===== src/rtl/regfile_dump_if.sv =====
// rtl/regfile_dump_if.sv - register-file debug read port plus UART TX byte stream
//
// Purpose : bundles the two buses regfile_dump talks over.
//   rf_adr   : debug read address into the register file
//   rf_dout  : combinational read data for rf_adr (x0 reads 0)
//   tx_data  : byte presented to the UART TX FIFO
//   tx_valid : tx_data is valid
//   tx_ready : UART TX accepts the byte this cycle
// Modports:
//   master : the dump engine (drives rf_adr, tx_data, tx_valid)
//   slave  : register file + UART side (drives rf_dout, tx_ready)

interface regfile_dump_if #(
   parameter int ADDR_W = 5
);
   logic [ADDR_W-1:0] rf_adr;
   logic [31:0]       rf_dout;
   logic [7:0]        tx_data;
   logic              tx_valid;
   logic              tx_ready;

   modport master (
      output rf_adr,
      input  rf_dout,
      output tx_data,
      output tx_valid,
      input  tx_ready
   );

   modport slave (
      input  rf_adr,
      output rf_dout,
      input  tx_data,
      input  tx_valid,
      output tx_ready
   );
endinterface


===== src/rtl/regfile_dump.sv =====
// rtl/regfile_dump.sv - register-file debug dump engine streaming bytes to UART TX
//
// Purpose : on a start pulse, reads registers 0..NREGS-1 through the debug
//           read port, freezes each 32-bit value, and sends it little-endian,
//           one byte per accepted handshake.
// Ports   :
//   clk    : system clock, rising edge
//   rst_n  : asynchronous active-low reset; aborts a dump immediately
//   start  : begin a dump (only honoured while idle)
//   busy   : dump in progress (LOAD, SEND or DONE)
//   done   : one-cycle pulse after the final byte was accepted
//   bus    : regfile_dump_if.master (rf_adr/rf_dout, tx_data/tx_valid/tx_ready)
// Config  :
//   REGDUMP_IDX_EN : when defined, each record is prefixed with an index byte
//                    holding the register address (5 bytes per record).

module regfile_dump #(
   parameter int NREGS  = 32,
   parameter int ADDR_W = 5
) (
   input  logic             clk,
   input  logic             rst_n,
   input  logic             start,
   output logic             busy,
   output logic             done,
   regfile_dump_if.master   bus
);

`ifdef REGDUMP_IDX_EN
   localparam logic [2:0] LAST_BYTE = 3'd4;
`else
   localparam logic [2:0] LAST_BYTE = 3'd3;
`endif
   localparam logic [ADDR_W-1:0] LAST_ADR = ADDR_W'(NREGS - 1);

   typedef enum logic [1:0] {
      IDLE = 2'd0,
      LOAD = 2'd1,
      SEND = 2'd2,
      DONE = 2'd3
   } state_t;

   state_t            state_q, state_nxt;
   logic [ADDR_W-1:0] adr_q,   adr_nxt;
   logic [31:0]       word_q,  word_nxt;
   logic [2:0]        cnt_q,   cnt_nxt;
   logic              xfer;

   // tx_valid is a pure decode of the state register, so it drops together
   // with the asynchronous reset and can never fall without a transfer.
   assign bus.tx_valid = (state_q == SEND);
   assign xfer         = (state_q == SEND) && bus.tx_ready;
   assign bus.rf_adr   = adr_q;
   assign busy         = (state_q != IDLE);
   assign done         = (state_q == DONE);

   // Byte selection reads only the frozen word and the byte counter, both of
   // which hold while a byte is stalled, so tx_data stays stable under
   // backpressure. Reset values of word/counter make tx_data reset to 0.
   always_comb begin
      bus.tx_data = 8'h00;
`ifdef REGDUMP_IDX_EN
      case (cnt_q)
         3'd0:    bus.tx_data = 8'(adr_q);
         3'd1:    bus.tx_data = word_q[7:0];
         3'd2:    bus.tx_data = word_q[15:8];
         3'd3:    bus.tx_data = word_q[23:16];
         3'd4:    bus.tx_data = word_q[31:24];
         default: bus.tx_data = 8'h00;
      endcase
`else
      case (cnt_q[1:0])
         2'd0:    bus.tx_data = word_q[7:0];
         2'd1:    bus.tx_data = word_q[15:8];
         2'd2:    bus.tx_data = word_q[23:16];
         default: bus.tx_data = word_q[31:24];
      endcase
`endif
   end

   always_ff @(posedge clk or negedge rst_n) begin
      if (!rst_n) begin
         state_q <= IDLE;
         adr_q   <= '0;
         word_q  <= 32'h0;
         cnt_q   <= 3'd0;
      end else begin
         state_q <= state_nxt;
         adr_q   <= adr_nxt;
         word_q  <= word_nxt;
         cnt_q   <= cnt_nxt;
      end
   end

   always_comb begin
      state_nxt = state_q;
      adr_nxt   = adr_q;
      word_nxt  = word_q;
      cnt_nxt   = cnt_q;
      case (state_q)
         IDLE: begin
            if (start) begin
               adr_nxt   = '0;
               state_nxt = LOAD;
            end
         end
         LOAD: begin
            // Snapshot here so a register write during SEND cannot tear a record.
            word_nxt  = bus.rf_dout;
            cnt_nxt   = 3'd0;
            state_nxt = SEND;
         end
         SEND: begin
            if (xfer) begin
               if (cnt_q != LAST_BYTE) begin
                  cnt_nxt = cnt_q + 3'd1;
               end else if (adr_q != LAST_ADR) begin
                  adr_nxt   = adr_q + 1'b1;
                  state_nxt = LOAD;
               end else begin
                  state_nxt = DONE;
               end
            end
         end
         DONE: begin
            state_nxt = IDLE;
         end
         default: begin
            state_nxt = IDLE;
         end
      endcase
   end

endmodule

===== src/flat_wrapper.sv =====
// flat-port wrapper written by rule: the top's interface ports become plain ports
module regfile_dump_flat 
#(
   parameter int NREGS  = 32,
   parameter int ADDR_W = 5
)
  (clk, rst_n, start, busy, done, bus_rf_adr, bus_rf_dout, bus_tx_data, bus_tx_valid, bus_tx_ready);
  regfile_dump_if #(.ADDR_W(ADDR_W)) bus_i ();
  input  logic clk;
  input  logic rst_n;
  input  logic start;
  output logic busy;
  output logic done;
  output wire logic [$bits(bus_i.rf_adr)-1:0] bus_rf_adr;
  input wire logic [$bits(bus_i.rf_dout)-1:0] bus_rf_dout;
  output wire logic [$bits(bus_i.tx_data)-1:0] bus_tx_data;
  output wire logic [$bits(bus_i.tx_valid)-1:0] bus_tx_valid;
  input wire logic [$bits(bus_i.tx_ready)-1:0] bus_tx_ready;
  assign bus_rf_adr = bus_i.rf_adr;
  assign bus_i.rf_dout = bus_rf_dout;
  assign bus_tx_data = bus_i.tx_data;
  assign bus_tx_valid = bus_i.tx_valid;
  assign bus_i.tx_ready = bus_tx_ready;
  regfile_dump #(.NREGS(NREGS), .ADDR_W(ADDR_W)) u_core (.clk(clk), .rst_n(rst_n), .start(start), .busy(busy), .done(done), .bus(bus_i));
endmodule

===== config.mk =====
export PLATFORM = asap7
export DESIGN_NAME = regfile_dump_flat
export DESIGN_NICKNAME = d
export VERILOG_FILES = /design/src/rtl/regfile_dump_if.sv /design/src/rtl/regfile_dump.sv /design/src/flat_wrapper.sv
export SDC_FILE = /design/constraint.sdc
export NUM_CORES = 1
export LEC_CHECK = 0
export CORE_MARGIN = 1.2
export CORE_UTILIZATION = 40
export CORNER = BC
export CTS_BUF_LIST = BUFx8_ASAP7_75t_R
export CTS_CLUSTER_DIAMETER = 20
export DETAILED_ROUTE_END_ITERATION = 10
export DONT_BUFFER_PORTS = 1
export GPL_ROUTABILITY_DRIVEN = 1
export PLACE_DENSITY = 0.61
export SLEW_MARGIN = 0
export SYNTH_ARGS = -nofsm -noshare
export SYNTH_HDL_FRONTEND = slang
export SYNTH_SLANG_ARGS = --single-unit

===== constraint.sdc =====
# times in ps, capacitances in fF
create_clock -name clk -period 208 [get_ports clk]
set_input_delay 20.8 -clock clk [delete_from_list [all_inputs] [get_ports clk]]
set_output_delay 20.8 -clock clk [all_outputs]
set_load 2 [all_outputs]

==> results of run 1 <==
## worst register-to-register path, stage by stage, from the launching register on
cell and delay [ps]:
DFFASRHQNx1 53, INVx1 27, AND2x2 36, BUFx6f 26, NOR2x1 10, AO21x1 12
BUFx2 13
## metrics by stage
step | utilization | total power [mW] | cell area [um^2] | hold WS (ps) | setup WS, ps
3_3_place_gp | 0.4602 | 1.354 | 35.21 | 4.827 | 28.07
2_1_floorplan | - | 1.279 | 33.59 | 3.897 | 26.50
5_1_grt | 0.5238 | 1.749 | 40.08 | 1.590 | 0.6072
3_5_place_dp | 0.4602 | 1.360 | 35.21 | 4.844 | 25.28
4_1_cts | 0.5234 | 1.686 | 40.05 | 1.981 | 5.475
6_report | 0.5238 | 1.686 | 40.08 | 2.597 | 5.864
## final cells by class
cell class | count | area (um^2) | share of cell area
Sequential cell | 42 | 15.92 | 0.3972
Clock buffer | 6 | 1.050 | 0.02619
Timing Repair Buffer | 59 | 4.666 | 0.1164
Inverter | 29 | 1.298 | 0.03238
Multi-Input combinational cell | 145 | 13.37 | 0.3336
Tap cell | 64 | 1.866 | 0.04656
Tie cell | 42 | 1.837 | 0.04583
Clock inverter | 1 | 0.07290 | 0.001819
## cells in the mapped netlist
library cell  number
NOR2x1            24
BUFx2             13
NAND2x1           13
AND4x1             2
OR3x1              4
AND3x1            24
OR2x2              2
TIEHIx1            1
NAND2x2            1
AO21x1            54
AO221x1            1
DFFASRHQNx1       42
AOI21x1            2
BUFx3              1
AND2x2             3
BUFx6f             1
OA211x2           10
OA22x2             1
OA21x2             2
INVx2              1
AOI211x1           1
INVx1             28
AO21x2             1
## power breakdown
group          total, mW  leakage, nW  internal [mW]  switching (mW)
Combinational      0.869         12.7          0.421           0.448
Clock              0.237        0.962          0.133           0.104
Sequential         0.580         4.73          0.486          0.0941
## timing repair
item                                   CTS  global route
resized for setup                        0             2
setup endpoints to repair                0             3
endpoints found under the hold margin   77             0
hold buffers                            51             0
## path summary, 6_finish.rpt
check | start | end | slack [ps] | cells after the start
min in group asynchronous | rst_n | u_core.word_q[6] | 5 | 1
max in group asynchronous | rst_n | u_core.bus.rf_adr[4] | 170 | 1
max reg2reg | u_core.state_q[0] | u_core.word_q[14] | 20 | 6
min reg2reg | u_core.word_q[7] | u_core.word_q[7] | 49 | 2
min | start | u_core.bus.rf_adr[4] | 3 | 3
max | u_core.cnt_q[0] | bus_tx_data[6] | 6 | 4
## flip-flops by register name, indices dropped and copies added, names as in the netlist
signal,cells
u_core.state_q,2
u_core.bus.rf_adr,5
u_core.cnt_q,3
u_core.word_q,32
## routing by layer
layer	share of wire	track usage
M7	0	0
M4	0.092	0.02427
M2	0.40	0.1549
M5	0.051	0.02216
M6	0	0
M3	0.46	0.1232
## cell families after synthesis
| family | after synthesis | synth area share |
|---|---|---|
| AOI/OAI and AO/OA | 72 | 0.2169 |
| and+or+nand+nor | 73 | 0.2036 |
| other | 1 | 0.001376 |
| buffers and inverters | 44 | 0.07749 |
| DFF | 42 | 0.5007 |
==> run metrics, run 1 <==
DIE AREA 128.1 um^2; dpl hpwl 488.6 um; commonest non-fill, non-tap cells in the layout AO21x1 (54), BUFx2 (51), DFFASRHQNx1 (42), TIEHIx1 (42), INVx1 (27); VDD IR max 7.388 mV; leakage power 18.39 nW; max cap viols 0; placer congestion estimate 0.5490; core area 76.52 um^2; CP Launch Type register; # IOs 52; vias in the first global route 2227; GRT Residual Overflow 0; Pwr per Cell Area 42060 nW/um^2; sequential area share after synthesis 0.5007; Slew @ Worst Pin 142.5 ps; routed wl M3 304 um; drt first pass iters 4; CP arrival 181 ps; area share of the largest cell type after synthesis 0.5007; worst relative slew slack 0.5546; share of layout cells above drive strength 1 0.2716; Post-CTS Setup Inserts 0; Post-route DRC 0; #FFs+latches synth 42; WL final 662 um; DR iter-0 viols 83; clock slew at reported path FFs 12 ps; clk sink count 42; remaining antenna violation count 0; CTS tree built; Slew Viols, Final 0; dpl cells 330; unrepaired setup endpoints after global routing no; worst-path cell chain BUFx4 -> NAND2x1 -> OA211x2 -> AO21x1; skew final 2.096 ps; Hold/Removal Path Class in -> reg; fillers 432; Die H 11.32 um; largest area contributor in the netlist DFFASRHQNx1; worst-path fanout max 34; most common cell after layout, fill and taps aside AO21x1; CTS Root Cell BUFx8; Post-Syn Area 31.80 um^2; M2 WL 262 um; Tot GR Track Use 0.06588; largest net degree at the start of global routing 43; Final Non-Filler Cells 388; final hold vios 0; critical path's slowest cell DFFASRHQNx1; clock buffer depth 2; Die Wd 11.32 um; # port buffers 0; post-synthesis cell type count 23; Final Critical Period 202.1 ps; kind of critical path reg -> out; Avg WL per Cell 1.706 um; final setup TNS 0 ps; Critical Path RT 187 ps; run status completed; Worst-Skew Late Latency 37 ps; Final setup viols 0; fin nets 360; Starting Density 0.4156; vias per cell 6.211; cell family with most CP delay compound AO/OA/AOI/OAI gates; Rows 32; Syn Area/Cell 0.1371 um^2; routed wl M4 61 um; Area Growth Syn to Fin 26.04%; CP Capture Type primary output; # diodes 0; Num CTS Buffers 5; Post-Syn Instances 232; synthesis warning total 1; WP buf/inv 1; synth top area cells DFFASRHQNx1 (50%), AO21x1 (15%), AND3x1 (6.6%), NOR2x1 (6.6%), INVx1 (3.9%); Final Cycle Share 0.9718; htree depth 2; slowest cell delay on critical path 42 ps; first-pass GRT wire length 1071 um; Max Clk Rate 4.947 GHz; vias after detailed routing 2410
(Power assumes the default switching activity.)
==> run 2: changes to the inputs <==
--- a/config.mk
+++ b/config.mk
@@ -13,7 +13,7 @@
 export DETAILED_ROUTE_END_ITERATION = 10
 export DONT_BUFFER_PORTS = 1
 export GPL_ROUTABILITY_DRIVEN = 1
-export PLACE_DENSITY = 0.61
+export PLACE_DENSITY = 0.63
 export SLEW_MARGIN = 0
 export SYNTH_ARGS = -nofsm -noshare
 export SYNTH_HDL_FRONTEND = slang
==> constraint.sdc (replaced) <==
# times in ps, capacitances in fF
create_clock -name clk -period 170 [get_ports clk]
set_input_delay 17 -clock clk [delete_from_list [all_inputs] [get_ports clk]]
set_output_delay 17 -clock clk [all_outputs]
set_load 2 [all_outputs]
==> run 2 against run 1 <==
Net effect: the run now ends with negative hold slack, negative setup slack unresolved; power up 26%; hold slack worse by 6.0 ps; sequential cell count unchanged; largest cell class unchanged; sequential power grew 21%; utilization is 2.3 points higher; via count is 3.3% higher; non-clock buffer count grew 16; count of clock-buffer cells in the layout decreased by 1; critical endpoint is now bus_tx_data[3].
==> run metrics, run 2 (synthesized netlist as in run 1, its figures left out) <==
worst-case reg-to-reg path depth 7 (was 6); Die H 11.32 um (unchanged); WL final 700 um (was 662 um); Reg2Reg Launch Point u_core.cnt_q[0] (was u_core.state_q[0]); max cap viols 0 (unchanged); worst-path fanout max 8 (was 34); run status finished, violations left (was completed); placer congestion estimate 0.5357 (was 0.5490); worst-path cell chain BUFx3 -> BUFx4f -> NOR2x1 -> AO21x1 -> AO21x1 (was BUFx4 -> NAND2x1 -> OA211x2 -> AO21x1); fin nets 376 (was 360); Slew @ Worst Pin 161.1 ps (was 142.5 ps); CP Capture Type primary output (unchanged); Area Growth Syn to Fin 31.68% (was 26.04%); Sw Pwr 0.8187 mW (was 0.6457 mW); vias in the first global route 2261 (was 2227); Rows 32 (unchanged); largest net degree at the start of global routing 43 (unchanged); setup slack after layout -14.26 ps (was 5.864 ps); fillers 438 (was 432); Clock Power Share 0.129 (was 0.140); Die Wd 11.32 um (unchanged); Slew Viols, Final 0 (unchanged); CTS Root Cell BUFx8 (unchanged); Critical Path RT 153 ps (was 187 ps); leakage power 20.00 nW (was 18.39 nW); CTS tree built (unchanged); Final setup viols 14 (was 0); dpl hpwl 480.1 um (was 488.6 um); first-pass GRT wire length 1079 um (was 1071 um); Avg WL per Cell 1.728 um (was 1.706 um); FF-to-FF End u_core.bus.rf_adr[4] (was u_core.word_q[14]); cell mode on critical path AO21x1; violated checks negative hold slack, negative setup slack; core area 76.52 um^2 (unchanged); CP arrival 167 ps (was 181 ps); kind of critical path reg -> out (unchanged); fin area 41.87 um^2 (was 40.08 um^2); htree depth 2 (unchanged); Pwr per Cell Area 50780 nW/um^2 (was 42060 nW/um^2); share of layout cells above drive strength 1 0.3109 (was 0.2716); final hold vios 6 (was 0); commonest non-fill, non-tap cells in the layout AO21x1 (54), BUFx2 (53), DFFASRHQNx1 (42), TIEHIx1 (42), INVx1 (27) (was AO21x1 (54), BUFx2 (51), DFFASRHQNx1 (42), TIEHIx1 (42), INVx1 (27)); switch share 0.3850 (was 0.3830); # port buffers 0 (unchanged); vias per cell 6.148 (was 6.211); DIE AREA 128.1 um^2 (unchanged); # diodes 0 (unchanged); Power, Total 2.126 mW (was 1.686 mW); hold_ws -3.391 ps (was 2.597 ps); Num CTS Buffers 5 (unchanged); Pint 1.308 mW (was 1.040 mW); drt first pass iters 4 (unchanged); CP Launch Type register (unchanged); R2R Setup Slk -13 ps (was 20 ps); Flop pwr share 0.331 (was 0.344); critical path's slowest cell DFFASRHQNx1 (unchanged); Tot GR Track Use 0.06731 (was 0.06588); GRT Residual Overflow 0 (unchanged); Largest Register u_core.word_q (unchanged); Worst-Skew Late Latency 36 ps (was 37 ps); remaining antenna violation count 0 (unchanged); clock slew at reported path FFs 13 ps (was 12 ps); Final Critical Period 184.3 ps; VDD IR max 8.764 mV (was 7.388 mV); Starting Density 0.4156 (unchanged); Post-route DRC 0 (unchanged); Final Cycle Share 1.084; clk sink count 42 (unchanged); slowest cell delay on critical path 43 ps (was 42 ps); max FFs per register 32 (unchanged); unrepaired setup endpoints after global routing yes (was no); # IOs 52 (unchanged); skew final 1.492 ps (was 2.096 ps); worst relative slew slack 0.4966 (was 0.5546); Comb power frac 0.540 (was 0.516); Post-Place Cell Area 35.74 um^2 (was 35.21 um^2); DR iter-0 viols 113 (was 83); Max Clk Rate 5.427 GHz; Hold/Removal Path Class in -> async (was in -> reg); clock buffer depth 2 (unchanged); vias after detailed routing 2490 (was 2410); Post-Place Setup Slack -5.317 ps (was 25.28 ps); most common cell after layout, fill and taps aside AO21x1 (unchanged)
==> run 2: cell count changes in the layout (fill, tap and decap cells not counted), sizes merged <==
cell  previous run  this run
INV             30        32
BUF             65        80
==> run 2: area by class of cell <==
type                            count  area (um^2)  share of cell area
Clock buffer                        5       0.8748             0.02089
Clock inverter                      3       0.2041            0.004875
Inverter                           29        1.312             0.03134
Multi-Input combinational cell    145        13.43              0.3207
Sequential cell                    42        15.92              0.3802
Tap cell                           64        1.866             0.04457
Tie cell                           42        1.837             0.04387
Timing Repair Buffer               75        6.430              0.1536
==> run 2: layer usage <==
| layer | vias up | GRT usage | routed length [um] |
|---|---|---|---|
| M7 | - | 0 | 0 |
| M6 | 0 | 0 | 0 |
| M5 | 0 | 0.02249 | 32 |
| M4 | 38 | 0.02075 | 55 |
| M3 | 151 | 0.1300 | 333 |
| M2 | 1359 | 0.1569 | 280 |
| M1 | 942 | - | - |
==> run 2: worst max-delay path: cells and delay by family (launching register included) <==
family	cells	cell delay, ps
AO/OA/AOI/OAI	2	36
buffers and inverters	2	38
flip-flops	1	43
AND/OR/NAND/NOR	1	11
==> run 2: how the worst max path moves through the flow <==
stage	start	end	slack [ps]	cells after the start
floorplan	u_core.cnt_q[0]	u_core.bus.rf_adr[4]	-11	6
global placement	u_core.state_q[1]	u_core.word_q[15]	-3	5
detailed placement	u_core.state_q[1]	u_core.word_q[8]	-5	5
CTS	u_core.cnt_q[0]	bus_tx_data[0]	-13	4
global route	u_core.cnt_q[0]	bus_tx_data[3]	-18	5
finish	u_core.cnt_q[0]	bus_tx_data[3]	-14	5
==> run 2: repair_timing <==
action,4_1_cts,5_1_grt
hold buffers,52,0
gates cloned,3,1
setup buffers,4,1
endpoints found under the setup margin,25,41
endpoints found under the hold margin,77,0
resized for setup,16,2
pin swaps,5,2
==> run 2: power groups by stage <==
| stage | combinational (mW) | sequential (mW) | clock [mW] |
|---|---|---|---|
| floorplan | 0.873 | 0.697 | 0 |
| global placement | 0.993 | 0.707 | 0 |
| detailed placement | 1.00 | 0.708 | 0 |
| CTS | 1.13 | 0.702 | 0.276 |
| global route | 1.20 | 0.713 | 0.286 |
| finish | 1.15 | 0.704 | 0.274 |
==> run 2: through the flow <==
stage,instances,util,setup TNS [ps]
CTS,403,0.5446,-129.1
detailed placement,336,0.4670,-55.82
global route,405,0.5473,-199.5
global placement,336,0.4670,-24.22
floorplan,273,-,-28.39
finish,405,0.5473,-140.8
==> run 3: changes to the inputs <==
--- a/config.mk
+++ b/config.mk
@@ -14,6 +14,7 @@
 export DONT_BUFFER_PORTS = 1
 export GPL_ROUTABILITY_DRIVEN = 1
 export PLACE_DENSITY = 0.63
+export SKIP_LAST_GASP = 1
 export SLEW_MARGIN = 0
 export SYNTH_ARGS = -nofsm -noshare
 export SYNTH_HDL_FRONTEND = slang
==> run 3 against run 2 <==
Net effect: the flow still finishes with violations (negative hold slack, negative setup slack); sequential share of layout area stayed put; first-iteration DRC count stayed put; utilization stayed put; clock skew hardly changed; cell area stayed put; worst setup slack hardly changed; critical endpoint unchanged; highest routed layer unchanged.
==> run metrics, run 3 (synthesized netlist as in run 1, its figures left out) <==
Final setup viols 14 (unchanged); Slew @ Worst Pin 161.1 ps (about the same); Critical Path RT 153 ps (about the same); dpl hpwl 480.1 um (unchanged); # diodes 0 (unchanged); clock buffer depth 2 (unchanged); # port buffers 0 (unchanged); DIE AREA 128.1 um^2 (unchanged); clock slew at reported path FFs 13 ps (about the same); Rows 32 (unchanged); violated checks negative hold slack, negative setup slack (unchanged); run status finished, violations left (unchanged); largest net degree at the start of global routing 43 (unchanged); hold_ws -3.391 ps (about the same); Worst Setup EP bus_tx_data[3] (unchanged); fin nets 376 (unchanged); Slew Viols, Final 0 (unchanged); CP Capture Type primary output (unchanged); fillers 438 (unchanged); Worst Setup SP u_core.cnt_q[0] (unchanged); first-pass GRT wire length 1078 um (was 1079 um); Final Cycle Share 1.084 (about the same); CTS Root Cell BUFx8 (unchanged); core area 76.52 um^2 (unchanged); worst-path fanout max 8 (unchanged); R2R Setup Slk -13 ps (about the same); htree depth 2 (unchanged); Area Growth Syn to Fin 31.68% (unchanged); Post-Place Cell Area 35.74 um^2 (unchanged); Avg WL per Cell 1.728 um (unchanged); leakage power 20.00 nW (about the same); vias after detailed routing 2484 (was 2490); critical path's slowest cell DFFASRHQNx1 (unchanged); Die H 11.32 um (unchanged); final hold vios 6 (unchanged); GRT Residual Overflow 0 (unchanged); WL final 700 um (unchanged); Max Clk Rate 5.427 GHz (about the same); VDD IR max 8.765 mV (was 8.764 mV); final core occ 0.5473 (unchanged); fin area 41.87 um^2 (unchanged); Largest Register u_core.word_q (unchanged); placer congestion estimate 0.5357 (unchanged); remaining antenna violation count 0 (unchanged); Tot GR Track Use 0.06731 (unchanged); worst-case reg-to-reg path depth 7 (unchanged); drt first pass iters 4 (unchanged); Num CTS Buffers 5 (unchanged); slowest cell delay on critical path 43 ps (about the same); most common cell after layout, fill and taps aside AO21x1 (unchanged); worst-path cell chain BUFx3 -> BUFx4f -> NOR2x1 -> AO21x1 -> AO21x1 (unchanged); max cap viols 0 (unchanged); DR iter-0 viols 113 (unchanged); vias in the first global route 2257 (was 2261); share of layout cells above drive strength 1 0.3109 (unchanged); max FFs per register 32 (unchanged); unrepaired setup endpoints after global routing yes (unchanged); clk sink count 42 (unchanged); # IOs 52 (unchanged); Pwr per Cell Area 50780 nW/um^2 (about the same); Hold/Removal Path Class in -> async (unchanged); commonest non-fill, non-tap cells in the layout AO21x1 (54), BUFx2 (53), DFFASRHQNx1 (42), TIEHIx1 (42), INVx1 (27) (unchanged); Post-route DRC 0 (unchanged); kind of critical path reg -> out (unchanged); setup slack after layout -14.27 ps (was -14.26 ps); CTS tree built (unchanged); FF-to-FF End u_core.bus.rf_adr[0] (was u_core.bus.rf_adr[4]); Die Wd 11.32 um (unchanged); Starting Density 0.4156 (unchanged); cell mode on critical path AO21x1 (unchanged); CP Launch Type register (unchanged); skew final 1.493 ps (was 1.492 ps); Final Critical Period 184.3 ps (about the same); Worst-Skew Late Latency 36 ps (about the same); Reg2Reg Launch Point u_core.cnt_q[0] (unchanged); CP arrival 167 ps (about the same); worst relative slew slack 0.4966 (about the same); vias per cell 6.133 (was 6.148)
[run 3: cell counts in the layout (fill, tap and decap cells not counted)]
Identical to the previous run, type by type.
[run 3: layout make-up]
cell class                 count  area [um^2]  share of cell area
multi-input combinational    145        13.43              0.3207
clock buffer                   5       0.8748             0.02089
tie                           42        1.837             0.04387
clock inverter                 3       0.2041            0.004875
timing repair buffer          75        6.430              0.1536
inverter                      29        1.312             0.03134
tap                           64        1.866             0.04457
sequential                    42        15.92              0.3802
[run 3: worst min path at each step]
stage	slack [ps]	to	from	cells past startpoint
2_1_floorplan	0.1	u_core.bus.rf_adr[0]	rst_n	0
3_3_place_gp	1	u_core.word_q[5]	rst_n	0
3_5_place_dp	0.9	u_core.word_q[6]	rst_n	0
4_1_cts	1	u_core.word_q[5]	bus_rf_dout[5]	3
5_1_grt	1	u_core.word_q[0]	bus_rf_dout[0]	3
6_report	-3	u_core.word_q[7]	rst_n	1
[run 3: metal layers]
metal,wire length (um),up-vias,GRT usage
M7,0,-,0
M6,0,0,0
M3,332,151,0.1295
M2,280,1353,0.1575
M1,-,942,-
M4,55,38,0.02075
M5,32,0,0.02249
[run 3: metrics by stage]
stage | total power [mW] | setup TNS [ps] | instances | setup slack (ps)
3_3_place_gp | 1.700 | -24.22 | 336 | -2.610
4_1_cts | 2.114 | -131.5 | 403 | -13.14
2_1_floorplan | 1.570 | -28.39 | 273 | -10.90
5_1_grt | 2.199 | -200.9 | 405 | -18.24
3_5_place_dp | 1.709 | -55.82 | 336 | -5.317
6_report | 2.126 | -142.5 | 405 | -14.27
[run 3: power breakdown]
part | switching (mW) | internal, mW
combinational | 0.576 | 0.572
sequential | 0.110 | 0.595
clock | 0.133 | 0.141
[run 3: timing repair]
item	4_1_cts	5_1_grt
pin swaps	3	3
gates resized for setup	16	2
hold endpoints to repair	77	0
hold buffers	52	0
setup endpoints to repair	25	41
cloned	3	1
setup buffers	4	1
[run 3: worst max-delay path, delay by kind of cell, from the launching register on]
kind	cells	cell delay, ps
simple gates	1	11
flops	1	43
compound gates	2	36
buf+inv	2	38
